## src/rtl/vga_timing_pkg.sv

```systemverilog
// Shared timing constants and helpers for the VGA raster generator.
// Holds the standard mode tables and the porch-to-sync arithmetic used by the top level.
package vga_timing_pkg;

    typedef struct packed {
        int h_active;
        int h_fp;
        int h_sync;
        int h_bp;
        int v_active;
        int v_fp;
        int v_sync;
        int v_bp;
        bit h_pol;
        bit v_pol;
    } vga_mode_t;

    // 640x480@60, 25 MHz pixel clock, both syncs active-low.
    localparam vga_mode_t MODE_640X480 = '{
        h_active: 640, h_fp: 16, h_sync: 96, h_bp: 48,
        v_active: 480, v_fp: 10, v_sync: 2,  v_bp: 33,
        h_pol: 1'b0, v_pol: 1'b0
    };

    // 800x600@60, 40 MHz pixel clock, both syncs active-high.
    localparam vga_mode_t MODE_800X600 = '{
        h_active: 800, h_fp: 40, h_sync: 128, h_bp: 88,
        v_active: 600, v_fp: 1,  v_sync: 4,   v_bp: 23,
        h_pol: 1'b1, v_pol: 1'b1
    };

    typedef struct packed {
        int total;
        int sync_start;
        int sync_end;
    } axis_timing_t;

    // Sync occupies [sync_start, sync_end) on the axis count, after active + front porch.
    function automatic axis_timing_t axis_timing(input int active, input int fp,
                                                 input int sync, input int bp);
        axis_timing_t t;
        t.total      = active + fp + sync + bp;
        t.sync_start = active + fp;
        t.sync_end   = active + fp + sync;
        return t;
    endfunction

endpackage

```

## src/rtl/vga_timing_if.sv

```systemverilog
// Raster output bundle from the timing generator to renderers and the VGA pins.
interface vga_timing_if #(
    parameter int CW = 10
);
    logic          hsync;
    logic          vsync;
    logic [CW-1:0] x;
    logic [CW-1:0] y;
    logic          video_on;
    logic          line_start;
    logic          frame_start;
    logic          vblank;

    modport master (
        output hsync, vsync, x, y, video_on, line_start, frame_start, vblank
    );

    modport slave (
        input hsync, vsync, x, y, video_on, line_start, frame_start, vblank
    );
endinterface

```

## src/rtl/vga_axis_counter.sv

```systemverilog
// Wrapping 0..TOTAL-1 counter; wrap is the combinational carry for the cycle it rolls over.
module vga_axis_counter #(
    parameter int TOTAL = 800,
    parameter int CW    = 10
) (
    input  logic          clk25,
    input  logic          rst_n,
    input  logic          inc,
    output logic [CW-1:0] cnt,
    output logic          wrap
);
    localparam logic [CW-1:0] LAST = CW'(TOTAL - 1);

    logic [CW-1:0] cnt_q;
    logic [CW-1:0] cnt_d;

    always_comb begin
        cnt_d = cnt_q;
        if (inc) begin
            cnt_d = (cnt_q == LAST) ? '0 : cnt_q + CW'(1);
        end
    end

    always_ff @(posedge clk25) begin
        if (!rst_n) begin
            cnt_q <= '0;
        end else begin
            cnt_q <= cnt_d;
        end
    end

    assign cnt  = cnt_q;
    assign wrap = inc && (cnt_q == LAST);
endmodule

```

## src/rtl/vga_timing_gen.sv

```systemverilog
// Parametrised VGA raster timing generator: two axis counters, sync/active decode,
// and one output register stage so every output carries the same counter state.
module vga_timing_gen
    import vga_timing_pkg::*;
#(
    parameter int H_ACTIVE = MODE_640X480.h_active,
    parameter int H_FP     = MODE_640X480.h_fp,
    parameter int H_SYNC   = MODE_640X480.h_sync,
    parameter int H_BP     = MODE_640X480.h_bp,
    parameter int V_ACTIVE = MODE_640X480.v_active,
    parameter int V_FP     = MODE_640X480.v_fp,
    parameter int V_SYNC   = MODE_640X480.v_sync,
    parameter int V_BP     = MODE_640X480.v_bp,
    parameter bit H_POL    = MODE_640X480.h_pol,
    parameter bit V_POL    = MODE_640X480.v_pol,
    parameter int CW       = 10
) (
    input  logic         clk25,
    input  logic         rst_n,
    input  logic         en,
    vga_timing_if.master vga
);
    localparam axis_timing_t HT = axis_timing(H_ACTIVE, H_FP, H_SYNC, H_BP);
    localparam axis_timing_t VT = axis_timing(V_ACTIVE, V_FP, V_SYNC, V_BP);

    localparam logic [CW-1:0] H_ACT_C  = CW'(H_ACTIVE);
    localparam logic [CW-1:0] V_ACT_C  = CW'(V_ACTIVE);
    localparam logic [CW-1:0] HS_START = CW'(HT.sync_start);
    localparam logic [CW-1:0] HS_END   = CW'(HT.sync_end);
    localparam logic [CW-1:0] VS_START = CW'(VT.sync_start);
    localparam logic [CW-1:0] VS_END   = CW'(VT.sync_end);

    logic [CW-1:0] hc;
    logic [CW-1:0] vc;
    logic          h_wrap;
    logic          v_wrap;

    vga_axis_counter #(.TOTAL(HT.total), .CW(CW)) u_h_cnt (
        .clk25 (clk25),
        .rst_n (rst_n),
        .inc   (en),
        .cnt   (hc),
        .wrap  (h_wrap)
    );

    vga_axis_counter #(.TOTAL(VT.total), .CW(CW)) u_v_cnt (
        .clk25 (clk25),
        .rst_n (rst_n),
        .inc   (en & h_wrap),
        .cnt   (vc),
        .wrap  (v_wrap)
    );

    logic hsync_d, vsync_d, video_on_d, line_start_d, frame_start_d, vblank_d;
    logic hsync_q, vsync_q, video_on_q, line_start_q, frame_start_q, vblank_q;
    logic [CW-1:0] x_q;
    logic [CW-1:0] y_q;

    // Decode from the pre-increment counters; the register stage below aligns them with x/y.
    always_comb begin
        hsync_d       = ((hc >= HS_START) && (hc < HS_END)) ? H_POL : ~H_POL;
        vsync_d       = ((vc >= VS_START) && (vc < VS_END)) ? V_POL : ~V_POL;
        video_on_d    = (hc < H_ACT_C) && (vc < V_ACT_C);
        line_start_d  = (hc == '0);
        frame_start_d = (hc == '0) && (vc == '0);
        vblank_d      = (vc >= V_ACT_C);
    end

    always_ff @(posedge clk25) begin
        if (!rst_n) begin
            hsync_q       <= ~H_POL;
            vsync_q       <= ~V_POL;
            x_q           <= '0;
            y_q           <= '0;
            video_on_q    <= 1'b0;
            line_start_q  <= 1'b0;
            frame_start_q <= 1'b0;
            vblank_q      <= 1'b0;
        end else if (en) begin
            hsync_q       <= hsync_d;
            vsync_q       <= vsync_d;
            x_q           <= hc;
            y_q           <= vc;
            video_on_q    <= video_on_d;
            line_start_q  <= line_start_d;
            frame_start_q <= frame_start_d;
            vblank_q      <= vblank_d;
        end else begin
            // Levels hold while paused; strobes drop so a held position never re-fires.
            line_start_q  <= 1'b0;
            frame_start_q <= 1'b0;
        end
    end

    assign vga.hsync       = hsync_q;
    assign vga.vsync       = vsync_q;
    assign vga.x           = x_q;
    assign vga.y           = y_q;
    assign vga.video_on    = video_on_q;
    assign vga.line_start  = line_start_q;
    assign vga.frame_start = frame_start_q;
    assign vga.vblank      = vblank_q;

    logic unused_v_wrap;
    assign unused_v_wrap = v_wrap;
endmodule

```

## src/flat_wrapper.sv

```systemverilog
// flat-port wrapper written by rule: the top's interface ports become plain ports
module vga_timing_gen_flat import vga_timing_pkg::*;
#(
    parameter int H_ACTIVE = MODE_640X480.h_active,
    parameter int H_FP     = MODE_640X480.h_fp,
    parameter int H_SYNC   = MODE_640X480.h_sync,
    parameter int H_BP     = MODE_640X480.h_bp,
    parameter int V_ACTIVE = MODE_640X480.v_active,
    parameter int V_FP     = MODE_640X480.v_fp,
    parameter int V_SYNC   = MODE_640X480.v_sync,
    parameter int V_BP     = MODE_640X480.v_bp,
    parameter bit H_POL    = MODE_640X480.h_pol,
    parameter bit V_POL    = MODE_640X480.v_pol,
    parameter int CW       = 10
)
  (clk25, rst_n, en, vga_hsync, vga_vsync, vga_x, vga_y, vga_video_on, vga_line_start, vga_frame_start, vga_vblank);
  vga_timing_if #(.CW(CW)) vga_i ();
  input  logic clk25;
  input  logic rst_n;
  input  logic en;
  output wire logic [$bits(vga_i.hsync)-1:0] vga_hsync;
  output wire logic [$bits(vga_i.vsync)-1:0] vga_vsync;
  output wire logic [$bits(vga_i.x)-1:0] vga_x;
  output wire logic [$bits(vga_i.y)-1:0] vga_y;
  output wire logic [$bits(vga_i.video_on)-1:0] vga_video_on;
  output wire logic [$bits(vga_i.line_start)-1:0] vga_line_start;
  output wire logic [$bits(vga_i.frame_start)-1:0] vga_frame_start;
  output wire logic [$bits(vga_i.vblank)-1:0] vga_vblank;
  assign vga_hsync = vga_i.hsync;
  assign vga_vsync = vga_i.vsync;
  assign vga_x = vga_i.x;
  assign vga_y = vga_i.y;
  assign vga_video_on = vga_i.video_on;
  assign vga_line_start = vga_i.line_start;
  assign vga_frame_start = vga_i.frame_start;
  assign vga_vblank = vga_i.vblank;
  vga_timing_gen #(.H_ACTIVE(H_ACTIVE), .H_FP(H_FP), .H_SYNC(H_SYNC), .H_BP(H_BP), .V_ACTIVE(V_ACTIVE), .V_FP(V_FP), .V_SYNC(V_SYNC), .V_BP(V_BP), .H_POL(H_POL), .V_POL(V_POL), .CW(CW)) u_core (.clk25(clk25), .rst_n(rst_n), .en(en), .vga(vga_i));
endmodule
```

## config.mk

```make
export PLATFORM = ihp-sg13g2
export DESIGN_NAME = vga_timing_gen_flat
export DESIGN_NICKNAME = d
export VERILOG_FILES = /design/src/rtl/vga_timing_pkg.sv /design/src/rtl/vga_timing_if.sv /design/src/rtl/vga_axis_counter.sv /design/src/rtl/vga_timing_gen.sv /design/src/flat_wrapper.sv
export SDC_FILE = /design/constraint.sdc
export NUM_CORES = 1
export LEC_CHECK = 0
export ABC_AREA = 1
export BUFFER_PORTS_ARGS = -buffer_cell sg13g2_buf_4
export CORE_MARGIN = 17
export CORE_UTILIZATION = 59
export DETAILED_ROUTE_END_ITERATION = 10
export PLACE_DENSITY_LB_ADDON = 0.3
export SKIP_LAST_GASP = 1
export SLEW_MARGIN = 20
export SYNTH_ARGS = -nofsm -noshare
export SYNTH_HDL_FRONTEND = slang
export SYNTH_SLANG_ARGS = --single-unit
```

## constraint.sdc

```tcl
create_clock -name clk25 -period 2.3 [get_ports clk25]
set_input_delay 0 -clock clk25 [delete_from_list [all_inputs] [get_ports clk25]]
set_output_delay 0 -clock clk25 [all_outputs]
set_load 0.02 [all_outputs]
```

==> results.md, run 1 <==
* Initial Util at ~64%
* Syn Std Cell Area at a little under 0.004 mm²
* Core area at slightly above 0.006 mm²
* R2R Path Start: u_core.u_h_cnt.cnt[7]$_SDFFE_PN0P_
* CTS Root Cell: buf_4
* Nets at between 300 and 400
* Avg WL per Cell at 21.4 µm
* RePlAce Congestion at 0.449
* Placed insts at 315
* Crit Path Category: input pin to flop
* # setup viols final at 0
* Storage cell area at ~0.0023 mm²
* Via density at ~5.5
* Crit path max fanout at 8
* GR Util All Layers at between 7 and 8%
* First-pass GRT wire length at ~11 mm
* ANT nets after route at 0
* CP Data Required Time at around 2.4 ns
* Final hold violations at 0
* Worst hold path type: flop to flop
* N_taps at 0
* CTS tree: built
* Die height at 115 µm
* Max_slew headroom at roughly 90%
* Die width at about 120 µm
* Synth unique cells at 21
* CP arrival at around 1.4 ns
* TritonCTS Buffers at 9
* Most frequent cells in the layout: dfrbpq_1 (46), tiehi (46), buf_4 (37)
* Deepest clock path buffer count at 2
* Fillers at 259
* Clock slew at reported path FFs at 0.05 ns
* ANT cells at 0
* Pre-antenna DRT Iters at 4
* Simple logic cell fraction of the synthesized area at a little under a quarter
* Mapped Avg Cell Area at about 16 µm²
* Multi-input combinational cell area at between 0.001 and 0.0015 mm²
* Core Util, Final at between 70% and 80%
* Non-Filler Instances at 328
* DIE AREA at around 0.013 mm²
* Worst r2r dst: u_core.u_v_cnt.cnt[9]$_SDFFE_PN0P_
* Yosys warning total at 1
* Worst path slowest cell: dlygate4sd3_1
* Port buffer count at 28
* RSZ-0062 raised after global routing: false
* R2R Setup Slk at around 1.2 ns
* Initial antenna violation count at 0
* Cells after Synth at approximately 240
* Grt ovf at 0
* Routed wire length at between 7 and 8 mm
* Mux cell area share after synthesis at 0%
* Fin. max-slew vios at 0
* Layout cell share with drive strength beyond 1 at roughly 15%
* Clock sinks at 46
* Worst Hold Path Cells at 2
* Setup tns final at 0 ns
* Setup bufs post-CTS at 0
* Final min period at around 1.3 ns
* Largest family of logic cells by synthesized area: simple AND/OR/NAND/NOR gates
* Hold endpoint: u_core.vga.x[2]$_SDFFE_PN0P_
* Leakage power at approximately 110 nW
* DRC viols at 0
* H-tree level count at 3
* Hold Startpoint: u_core.vga.x[2]$_SDFFE_PN0P_
* Via count at between 1.5k and 2k
* Fmax at 792 MHz
* Critical-path cell list: dlygate4sd3_1 -> buf_4 -> buf_1 -> inv_8 -> nor2_2 -> nor2b_2 -> nand2_2 -> nor3_2 -> nand2_2 -> nand2_1 -> nor2b_2
* Clk_skew at around 0.0075 ns
* Power Density at about 320 mW/mm²
* Synthesized-area fraction occupied by xor and xnor cells at 0%
* Status: completed
* FP Rows at 20
* Post-detail-place hpwl at between 5 and 6 mm
* Clk Latency, worst-skew pair at roughly 0.23 ns
* Critical Path Start Type: input pin
* Slowest Stage Delay on Critical Path at ~0.35 ns
* Ports at 29
* Vias in the first global route at between 1.5k and 2k
* Max Cap Viol at 0
* Worst reg-to-reg path cell count at 8
* Drt initial violations at 76
* Area delta synth->final at 22.9%
* Worst VDD drop at approximately 2.1 mV
* Seq/Total Area, Yosys at between 50% and 60%
* Post-synthesis compound-gate area fraction at between 10% and 20%
* Pin count of the biggest net entering global routing at 9
* FF+latch count, synth at 46
* CP endpoint kind: flop
* Max-fanout violation count at 0
* Worst Tran Pin Value at around 0.25 ns
* Period utilisation layout at 54.9%
==> layer usage <==
layer / routed length (µm) / vias to the layer above / global-route usage (%)
Metal1: - / 961 / -
Metal2: 3710 / 798 / 20.3
Metal3: 3120 / 41 / 11.7
Metal4: 192 / 0 / 0
Metal5: 0 / - / 0
==> sequential cells by signal (all words and copies together) (netlist names) <==
name / flops
u_core.vga.vsync: 1
u_core.vga.frame_start: 1
u_core.vga.video_on: 1
u_core.vga.line_start: 1
u_core.vga.vblank: 1
u_core.vga.y: 10
u_core.vga.hsync: 1
u_core.u_h_cnt.cnt: 10
u_core.u_v_cnt.cnt: 10
u_core.vga.x: 10
==> kinds of logic after synthesis <==
logic type / Yosys count
buf+inv: 40
flops: 46
compound gates: 46
simple gates: 106
other cells: 1
==> worst max path at each step <==
stage	from	to
global placement	u_core.u_h_cnt.cnt[9]$_SDFFE_PN0P_	u_core.u_v_cnt.cnt[9]$_SDFFE_PN0P_
global route	en	u_core.u_v_cnt.cnt[9]$_SDFFE_PN0P_
floorplan	u_core.u_h_cnt.cnt[9]$_SDFFE_PN0P_	u_core.u_v_cnt.cnt[9]$_SDFFE_PN0P_
detailed placement	u_core.u_h_cnt.cnt[7]$_SDFFE_PN0P_	u_core.u_v_cnt.cnt[9]$_SDFFE_PN0P_
CTS	en	u_core.u_v_cnt.cnt[9]$_SDFFE_PN0P_
finish	en	u_core.u_v_cnt.cnt[9]$_SDFFE_PN0P_
==> final cells by class <==
class	count	share of cell area, %
sequential	46	47.2
clock inverter	2	0.228
timing repair buffer	42	11.0
tie	46	6.99
multi-input combinational	152	28.1
clock buffer	9	2.73
inverter	31	3.80
==> worst max-delay path, delay by kind of cell <==
family                 cells  cell delay, ns
and+or+nand+nor            7            0.68
buffers and inverters      4            0.69
==> repair_timing <==
item                      CTS  global route
hold endpoints to repair    2             0
resized for setup           0             0
hold buffers                2             0
==> report_power, final <==
part           switching (mW)  internal, mW
Clock                   0.175         0.146
Sequential             0.0105          1.10
Combinational          0.0582        0.0380
==> synthesized netlist by cell type <==
cell type / number / share of area, %
nand4_1: 2 / 0.56
buf_16: 1 / 1.2
buf_1: 8 / 1.5
and3_1: 1 / 0.33
nand3_1: 11 / 2.6
tiehi: 1 / 0.19
nor3_2: 2 / 0.84
nor2b_2: 2 / 0.65
nor2_2: 1 / 0.28
nand2b_1: 2 / 0.47
inv_1: 30 / 4.2
o21ai_1: 20 / 4.7
nor4_2: 1 / 0.56
nor2b_1: 1 / 0.23
a21oi_1: 26 / 6.1
nand2_1: 20 / 3.7
dfrbpq_1: 46 / 58
nor3_1: 29 / 6.8
inv_8: 1 / 0.47
nor2_1: 29 / 5.4
nand2_2: 5 / 1.4
==> per-stage QoR <==
stage | worst slack (ns) | hold WS, ns | power [mW] | cell area, µm²
floorplan | 1.35 | 0.108 | 1.18 | 4210
global placement | 1.23 | 0.199 | 1.22 | 4600
detailed placement | 1.18 | 0.195 | 1.22 | 4600
CTS | 1.04 | 0.297 | 1.54 | 4780
global route | 0.957 | 0.308 | 1.57 | 4780
finish | 1.04 | 0.299 | 1.53 | 4780
Note: power is estimated with default switching activity, not from simulation.
==> inputs of run 2 (changes only) <==
--- a/config.mk
+++ b/config.mk
@@ -8,7 +8,7 @@
 export ABC_AREA = 1
 export BUFFER_PORTS_ARGS = -buffer_cell sg13g2_buf_4
 export CORE_MARGIN = 17
-export CORE_UTILIZATION = 59
+export CORE_UTILIZATION = 51
 export DETAILED_ROUTE_END_ITERATION = 10
 export PLACE_DENSITY_LB_ADDON = 0.3
 export SKIP_LAST_GASP = 1
==> constraint.sdc (replaced) <==
create_clock -name clk25 -period 1.1 [get_ports clk25]
set_input_delay 0 -clock clk25 [delete_from_list [all_inputs] [get_ports clk25]]
set_output_delay 0 -clock clk25 [all_outputs]
set_load 0.02 [all_outputs]
==> run 2 against run 1 <==
  * First-iteration DRC count up 3.9%
  * Clock power increased by 100%
  * Critical path type is now flop to flop
  * Flip-flop and latch count unchanged
  * Wire length down 5.3%
  * Critical endpoint unchanged
  * Sequential share of layout area down 1.5 points
  * Utilization down 9.6 points
  * Critical path depth shrank 2
  * Sequential power rose by 110%
  * Power grew 110%
  * Largest cell class unchanged
  * Non-clock buffer count increased by 14
  * Register-to-register slack worse by 1.1 ns
  * Clock skew fell by 0.0030 ns
==> results.md, run 2 (synthesis gave the netlist of run 1 again) <==
* Clock sinks at 46
* Avg WL per Cell at between 15 and 20 µm
* # setup viols final at 0
* Post-detail-place hpwl at a little over 5 mm
* Crit path max fanout at 8
* Max Cap Viol at 0
* DIE AREA at roughly 0.015 mm²
* Initial Util at a little over half
* Via density at between 5 and 6
* Nets at 345
* Metal4 WL at roughly 170 µm
* Deepest clock path buffer count at 2
* Pin count of the biggest net entering global routing at 9
* Worst hold path type: input pin to flop
* Vias in the first global route at 1852
* Clk Latency, worst-skew pair at around 0.23 ns
* Critical Path Start Type: flop
* Final Cell Area at around 0.0050 mm²
* Fmax at ~920 MHz
* RePlAce Congestion at about 0.46
* Power Density at between 600 and 700 mW/mm²
* Metal2 wire length at about 3.4 mm
* Most common cell after layout, fill and taps aside: tiehi
* Clock slew at reported path FFs at 0.04 ns
* Die width at roughly 120 µm
* Grt ovf at 0
* Clk_skew at ~0.0045 ns
* Ports at 29
* Status: completed
* Via count at about 1.8k
* Die height at ~120 µm
* GR Util All Layers at 6.38%
* Period utilisation layout at slightly below 100%
* Final min period at 1.09 ns
* Fin. max-slew vios at 0
* N_taps at 0
* Wire length on Metal3 at ~3.1 mm
* Port buffer count at 28
* DRC viols at 0
* Crit Path Category: flop to flop
* Final hold violations at 0
* CTS Root Cell: buf_4
* ANT cells at 0
* CP Data Required Time at between 1 and 1.5 ns
* Fillers at between 300 and 400
* Leakage power at 170 nW
* FP Rows at 22
* Area delta synth->final at 27.8%
* Setup tns final at 0 ns
* Most frequent cells in the layout: tiehi (46), dfrbpq_1 (38), buf_4 (37)
* Drt initial violations at slightly below 80
* Post-Place Cell Area at 0.00463 mm²
* CTS tree: built
* Worst Tran Pin Value at around 0.21 ns
* Max_slew headroom at between 90% and 100%
* First-pass GRT wire length at 10.4 mm
* Initial antenna violation count at 0
* CP endpoint kind: flop
* Core Util, Final at roughly 70%
* CP arrival at 1.20 ns
* H-tree level count at 3
* TritonCTS Buffers at 9
* Max-fanout violation count at 0
* Routed wire length at around 6.7 mm
* Pre-antenna DRT Iters at 5
* Core area at a little over 0.007 mm²
* Layout cell share with drive strength beyond 1 at roughly a fifth
* ANT nets after route at 0
* Worst VDD drop at 19.0 mV
run 2: repair_timing:
item / CTS / global route
setup endpoints to repair: 0 / 9
resized for setup: 0 / 19
endpoints found under the hold margin: 4 / 0
setup buffers: 0 / 8
hold buffers: 4 / 0
run 2: path summary, 6_finish.rpt:
| check | from | to | slack, ns | cells past startpoint |
|---|---|---|---|---|
| setup / recovery | u_core.u_h_cnt.cnt[9]$_SDFFE_PN0P_ | u_core.u_v_cnt.cnt[9]$_SDFFE_PN0P_ | 0.01 | 9 |
| hold / removal | en | u_core.vga.vsync$_SDFFE_PN1P_ | 0.03 | 3 |
| setup reg to reg | u_core.u_h_cnt.cnt[9]$_SDFFE_PN0P_ | u_core.u_v_cnt.cnt[9]$_SDFFE_PN0P_ | 0.01 | 9 |
| hold reg to reg | u_core.vga.x[2]$_SDFFE_PN0P_ | u_core.vga.x[2]$_SDFFE_PN0P_ | 0.30 | 2 |
run 2: critical path, cell delays in order (launching register included):
cell and delay, ns:
dfrbpq_1 0.20, nand2_2 0.06, inv_1 0.05, nand2_2 0.07
nor2b_2 0.07, nand2_2 0.13, nor3_2 0.18, nand2_2 0.08
nand2_1 0.04, nor2b_2 0.09
run 2: cell type report:
class / count / area (µm²) / area share [%]
inverter: 31 / 181 / 3.65
multi-input combinational: 152 / 1380 / 27.8
clock inverter: 2 / 10.9 / 0.219
sequential: 46 / 2270 / 45.7
clock buffer: 9 / 131 / 2.63
tie: 46 / 334 / 6.72
timing repair buffer: 56 / 664 / 13.4
run 2: per-stage QoR:
stage	std cells	hold slack (ns)	setup WS [ns]	total power, mW
after floorplan	284	0.108	0.147	2.47
after global placement	319	0.190	0.0494	2.54
after detailed placement	319	0.187	0.0349	2.55
after CTS	334	0.0205	0.0153	3.19
after global routing	342	0.0205	-0.0345	3.29
final	342	0.0276	0.0109	3.19
run 2: per-layer routing:
metal / vias up / global-route usage [%] / share of wire, %
Metal1: 992 / - / -
Metal2: 813 / 15.1 / 50
Metal3: 35 / 10.8 / 47
Metal4: 0 / 0 / 2.5
Metal5: - / 0 / 0
run 2: report_power, final:
| group | switching, mW | internal (mW) |
|---|---|---|
| Combinational | 0.122 | 0.0883 |
| Clock | 0.341 | 0.306 |
| Sequential | 0.0185 | 2.31 |
==> inputs of run 3 (changes only) <==
==> constraint.sdc (replaced) <==
create_clock -name clk25 -period 0.9 [get_ports clk25]
set_input_delay 0 -clock clk25 [delete_from_list [all_inputs] [get_ports clk25]]
set_output_delay 0 -clock clk25 [all_outputs]
set_load 0.02 [all_outputs]
==> run 3 against run 2 <==
  * The flow now finishes with violations (setup timing)
  * Critical path depth fell by 1
  * Sequential power rose by 22%
  * Largest power group unchanged
  * Sequential share of layout area fell by 4.8 points
  * Global-route usage rose by 1.3 points
  * Power rose by 26%
==> results.md, run 3 (synthesis gave the netlist of run 1 again) <==
* Worst r2r dst: u_core.u_h_cnt.cnt[8]$_SDFFE_PN0P_
* Post-Place Cell Area at approximately 0.005 mm²
* Max-fanout violation count at 0
* TritonCTS Buffers at 9
* Clock sinks at 46
* Final Cell Area at approximately 0.0055 mm²
* Drt initial violations at approximately 140
* Max_slew headroom at a little over 90%
* Fmax at between 900 and 1000 MHz
* Die width at ~120 µm
* DIE AREA at 0.0147 mm²
* Metal4 WL at 282 µm
* CP Data Required Time at 1.00 ns
* Worst hold path type: input pin to flop
* Max Cap Viol at 0
* Final min period at between 1 and 1.5 ns
* Metal2 wire length at ~4.4 mm
* Routed wire length at approximately 8.1 mm
* N_taps at 0
* Die height at approximately 120 µm
* Core area at 0.00722 mm²
* Power Density at about 720 mW/mm²
* Via count at about 2.0k
* DRC viols at 0
* CP arrival at 1.16 ns
* Nets at about 400
* Violated checks: setup timing
* Top layer in use: Metal4
* Ports at 29
* Period utilisation layout at 118%
* Grt ovf at 0
* Area delta synth->final at 42.7%
* Pre-antenna DRT Iters at 4
* Worst VDD drop at approximately 9.7 mV
* CTS tree: built
* Final hold violations at 0
* ANT cells at 0
* CTS Root Cell: buf_4
* Initial Util at 53.8%
* Vias in the first global route at 2044
* Initial antenna violation count at 0
* # setup viols final at 16
* Deepest clock path buffer count at 2
* H-tree level count at 3
* Overall power at about 4.0 mW
* Post-detail-place hpwl at 5.99 mm
* ANT nets after route at 0
* Port buffer count at 28
* Clock slew at reported path FFs at ~0.050 ns
* Worst Tran Pin Value at roughly 0.18 ns
* Most frequent cells in the layout: buf_1 (65), tiehi (46), dfrbpq_1 (38)
* Non-Filler Instances at 398
* R2R Setup Slk at -0.16 ns
* Post-route setup slack at -0.159 ns
* Crit path max fanout at 3
* Via density at around 5.1
* Core Util, Final at about three quarters
* Worst Hold Path Cells at 4
* Leakage power at 144 nW
* Critical-path cell list: buf_2 -> nand2_2 -> nor4_2 -> nand2_2 -> buf_1 -> nor2_2 -> nor2_1 -> nor3_1
* Placed insts at around 370
* Avg WL per Cell at between 20 and 25 µm
* Most common cell after layout, fill and taps aside: buf_1
* Status: complete, but fails checks
* Clk_skew at about 0.0084 ns
* Fin. max-slew vios at 0
* GR Util All Layers at approximately 7.7%
* Clk Latency, worst-skew pair at roughly 0.23 ns
* Hold endpoint: u_core.vga.video_on$_SDFFE_PN0P_
* Critical Path Start Type: flop
* RSZ-0062 raised after global routing: true
* First-pass GRT wire length at ~12 mm
* Worst path slowest cell: nor4_2
* Pre-CTS setup slack at -0.202 ns
* RePlAce Congestion at roughly 0.45
* Layout cell share with drive strength beyond 1 at a little over a quarter
* Pin count of the biggest net entering global routing at 9
* Fillers at just over 300
* CP dominant cell by count: nand2_2
* Wire length on Metal3 at 3.44 mm
* R2R Path Start: u_core.u_h_cnt.cnt[1]$_SDFFE_PN0P_
* Hold Startpoint: en
* Crit Path Category: flop to flop
* Slowest Stage Delay on Critical Path at ~0.20 ns
* CP endpoint kind: flop
* FP Rows at 22
* Worst reg-to-reg path cell count at 8
[run 3: cell types whose count changed in the layout (fill, tap and decap cells not counted), sizes merged]
cell,before,now
dlygate4sd3,4,1
buf,61,120
[run 3: worst max-delay path by stage]
stage | from | end | slack (ns)
after detailed placement | u_core.u_h_cnt.cnt[4]$_SDFFE_PN0P_ | u_core.u_v_cnt.cnt[5]$_SDFFE_PN0P_ | -0.20
after global placement | u_core.u_v_cnt.cnt[0]$_SDFFE_PN0P_ | u_core.u_v_cnt.cnt[3]$_SDFFE_PN0P_ | -0.06
after global routing | u_core.u_h_cnt.cnt[1]$_SDFFE_PN0P_ | u_core.u_h_cnt.cnt[8]$_SDFFE_PN0P_ | -0.23
after floorplan | u_core.u_h_cnt.cnt[9]$_SDFFE_PN0P_ | u_core.u_v_cnt.cnt[9]$_SDFFE_PN0P_ | -0.04
after CTS | u_core.u_h_cnt.cnt[0]$_SDFFE_PN0P_ | u_core.u_v_cnt.cnt[6]$_SDFFE_PN0P_ | -0.11
final | u_core.u_h_cnt.cnt[1]$_SDFFE_PN0P_ | u_core.u_h_cnt.cnt[8]$_SDFFE_PN0P_ | -0.16
[run 3: through the flow]
step / hold slack, ns / setup TNS (ns)
6_report: 0.0452 / -1.47
2_1_floorplan: 0.107 / -0.0389
5_1_grt: 0.0419 / -2.57
3_5_place_dp: 0.234 / -1.61
3_3_place_gp: 0.217 / -0.465
4_1_cts: 0.0329 / -0.920
[run 3: final cells by class]
class | instances | area (µm²) | area share (%)
sequential | 46 | 2270 | 40.9
clock inverter | 2 | 10.9 | 0.196
inverter | 31 | 198 | 3.57
timing repair buffer | 107 | 1090 | 19.7
multi-input combinational | 152 | 1480 | 26.6
tie | 46 | 334 | 6.02
clock buffer | 14 | 167 | 3.01
[run 3: per-layer routing]
metal / GRT usage, % / vias up
Metal1: - / 1089
Metal2: 19.5 / 889
Metal3: 12.0 / 57
Metal4: 0 / 0
Metal5: 0 / -
[run 3: repair_timing]
| item | in CTS | in global routing |
|---|---|---|
| setup buffers | 4 | 8 |
| pin swaps | 9 | 19 |
| hold endpoints to repair | 1 | 0 |
| setup endpoints to repair | 18 | 20 |
| hold buffers | 1 | 0 |
| resized for setup | 15 | 37 |
[run 3: power breakdown]
part / internal, mW / switching, mW
registers: 2.82 / 0.0216
logic: 0.114 / 0.163
clock network: 0.436 / 0.453
total: 3.37 / 0.638
[run 3: worst max-delay path: cells and delay by family, from the launching register on]
family,cells,cell delay (ns)
buffers and inverters,2,0.19
and+or+nand+nor,6,0.56
DFF,1,0.19
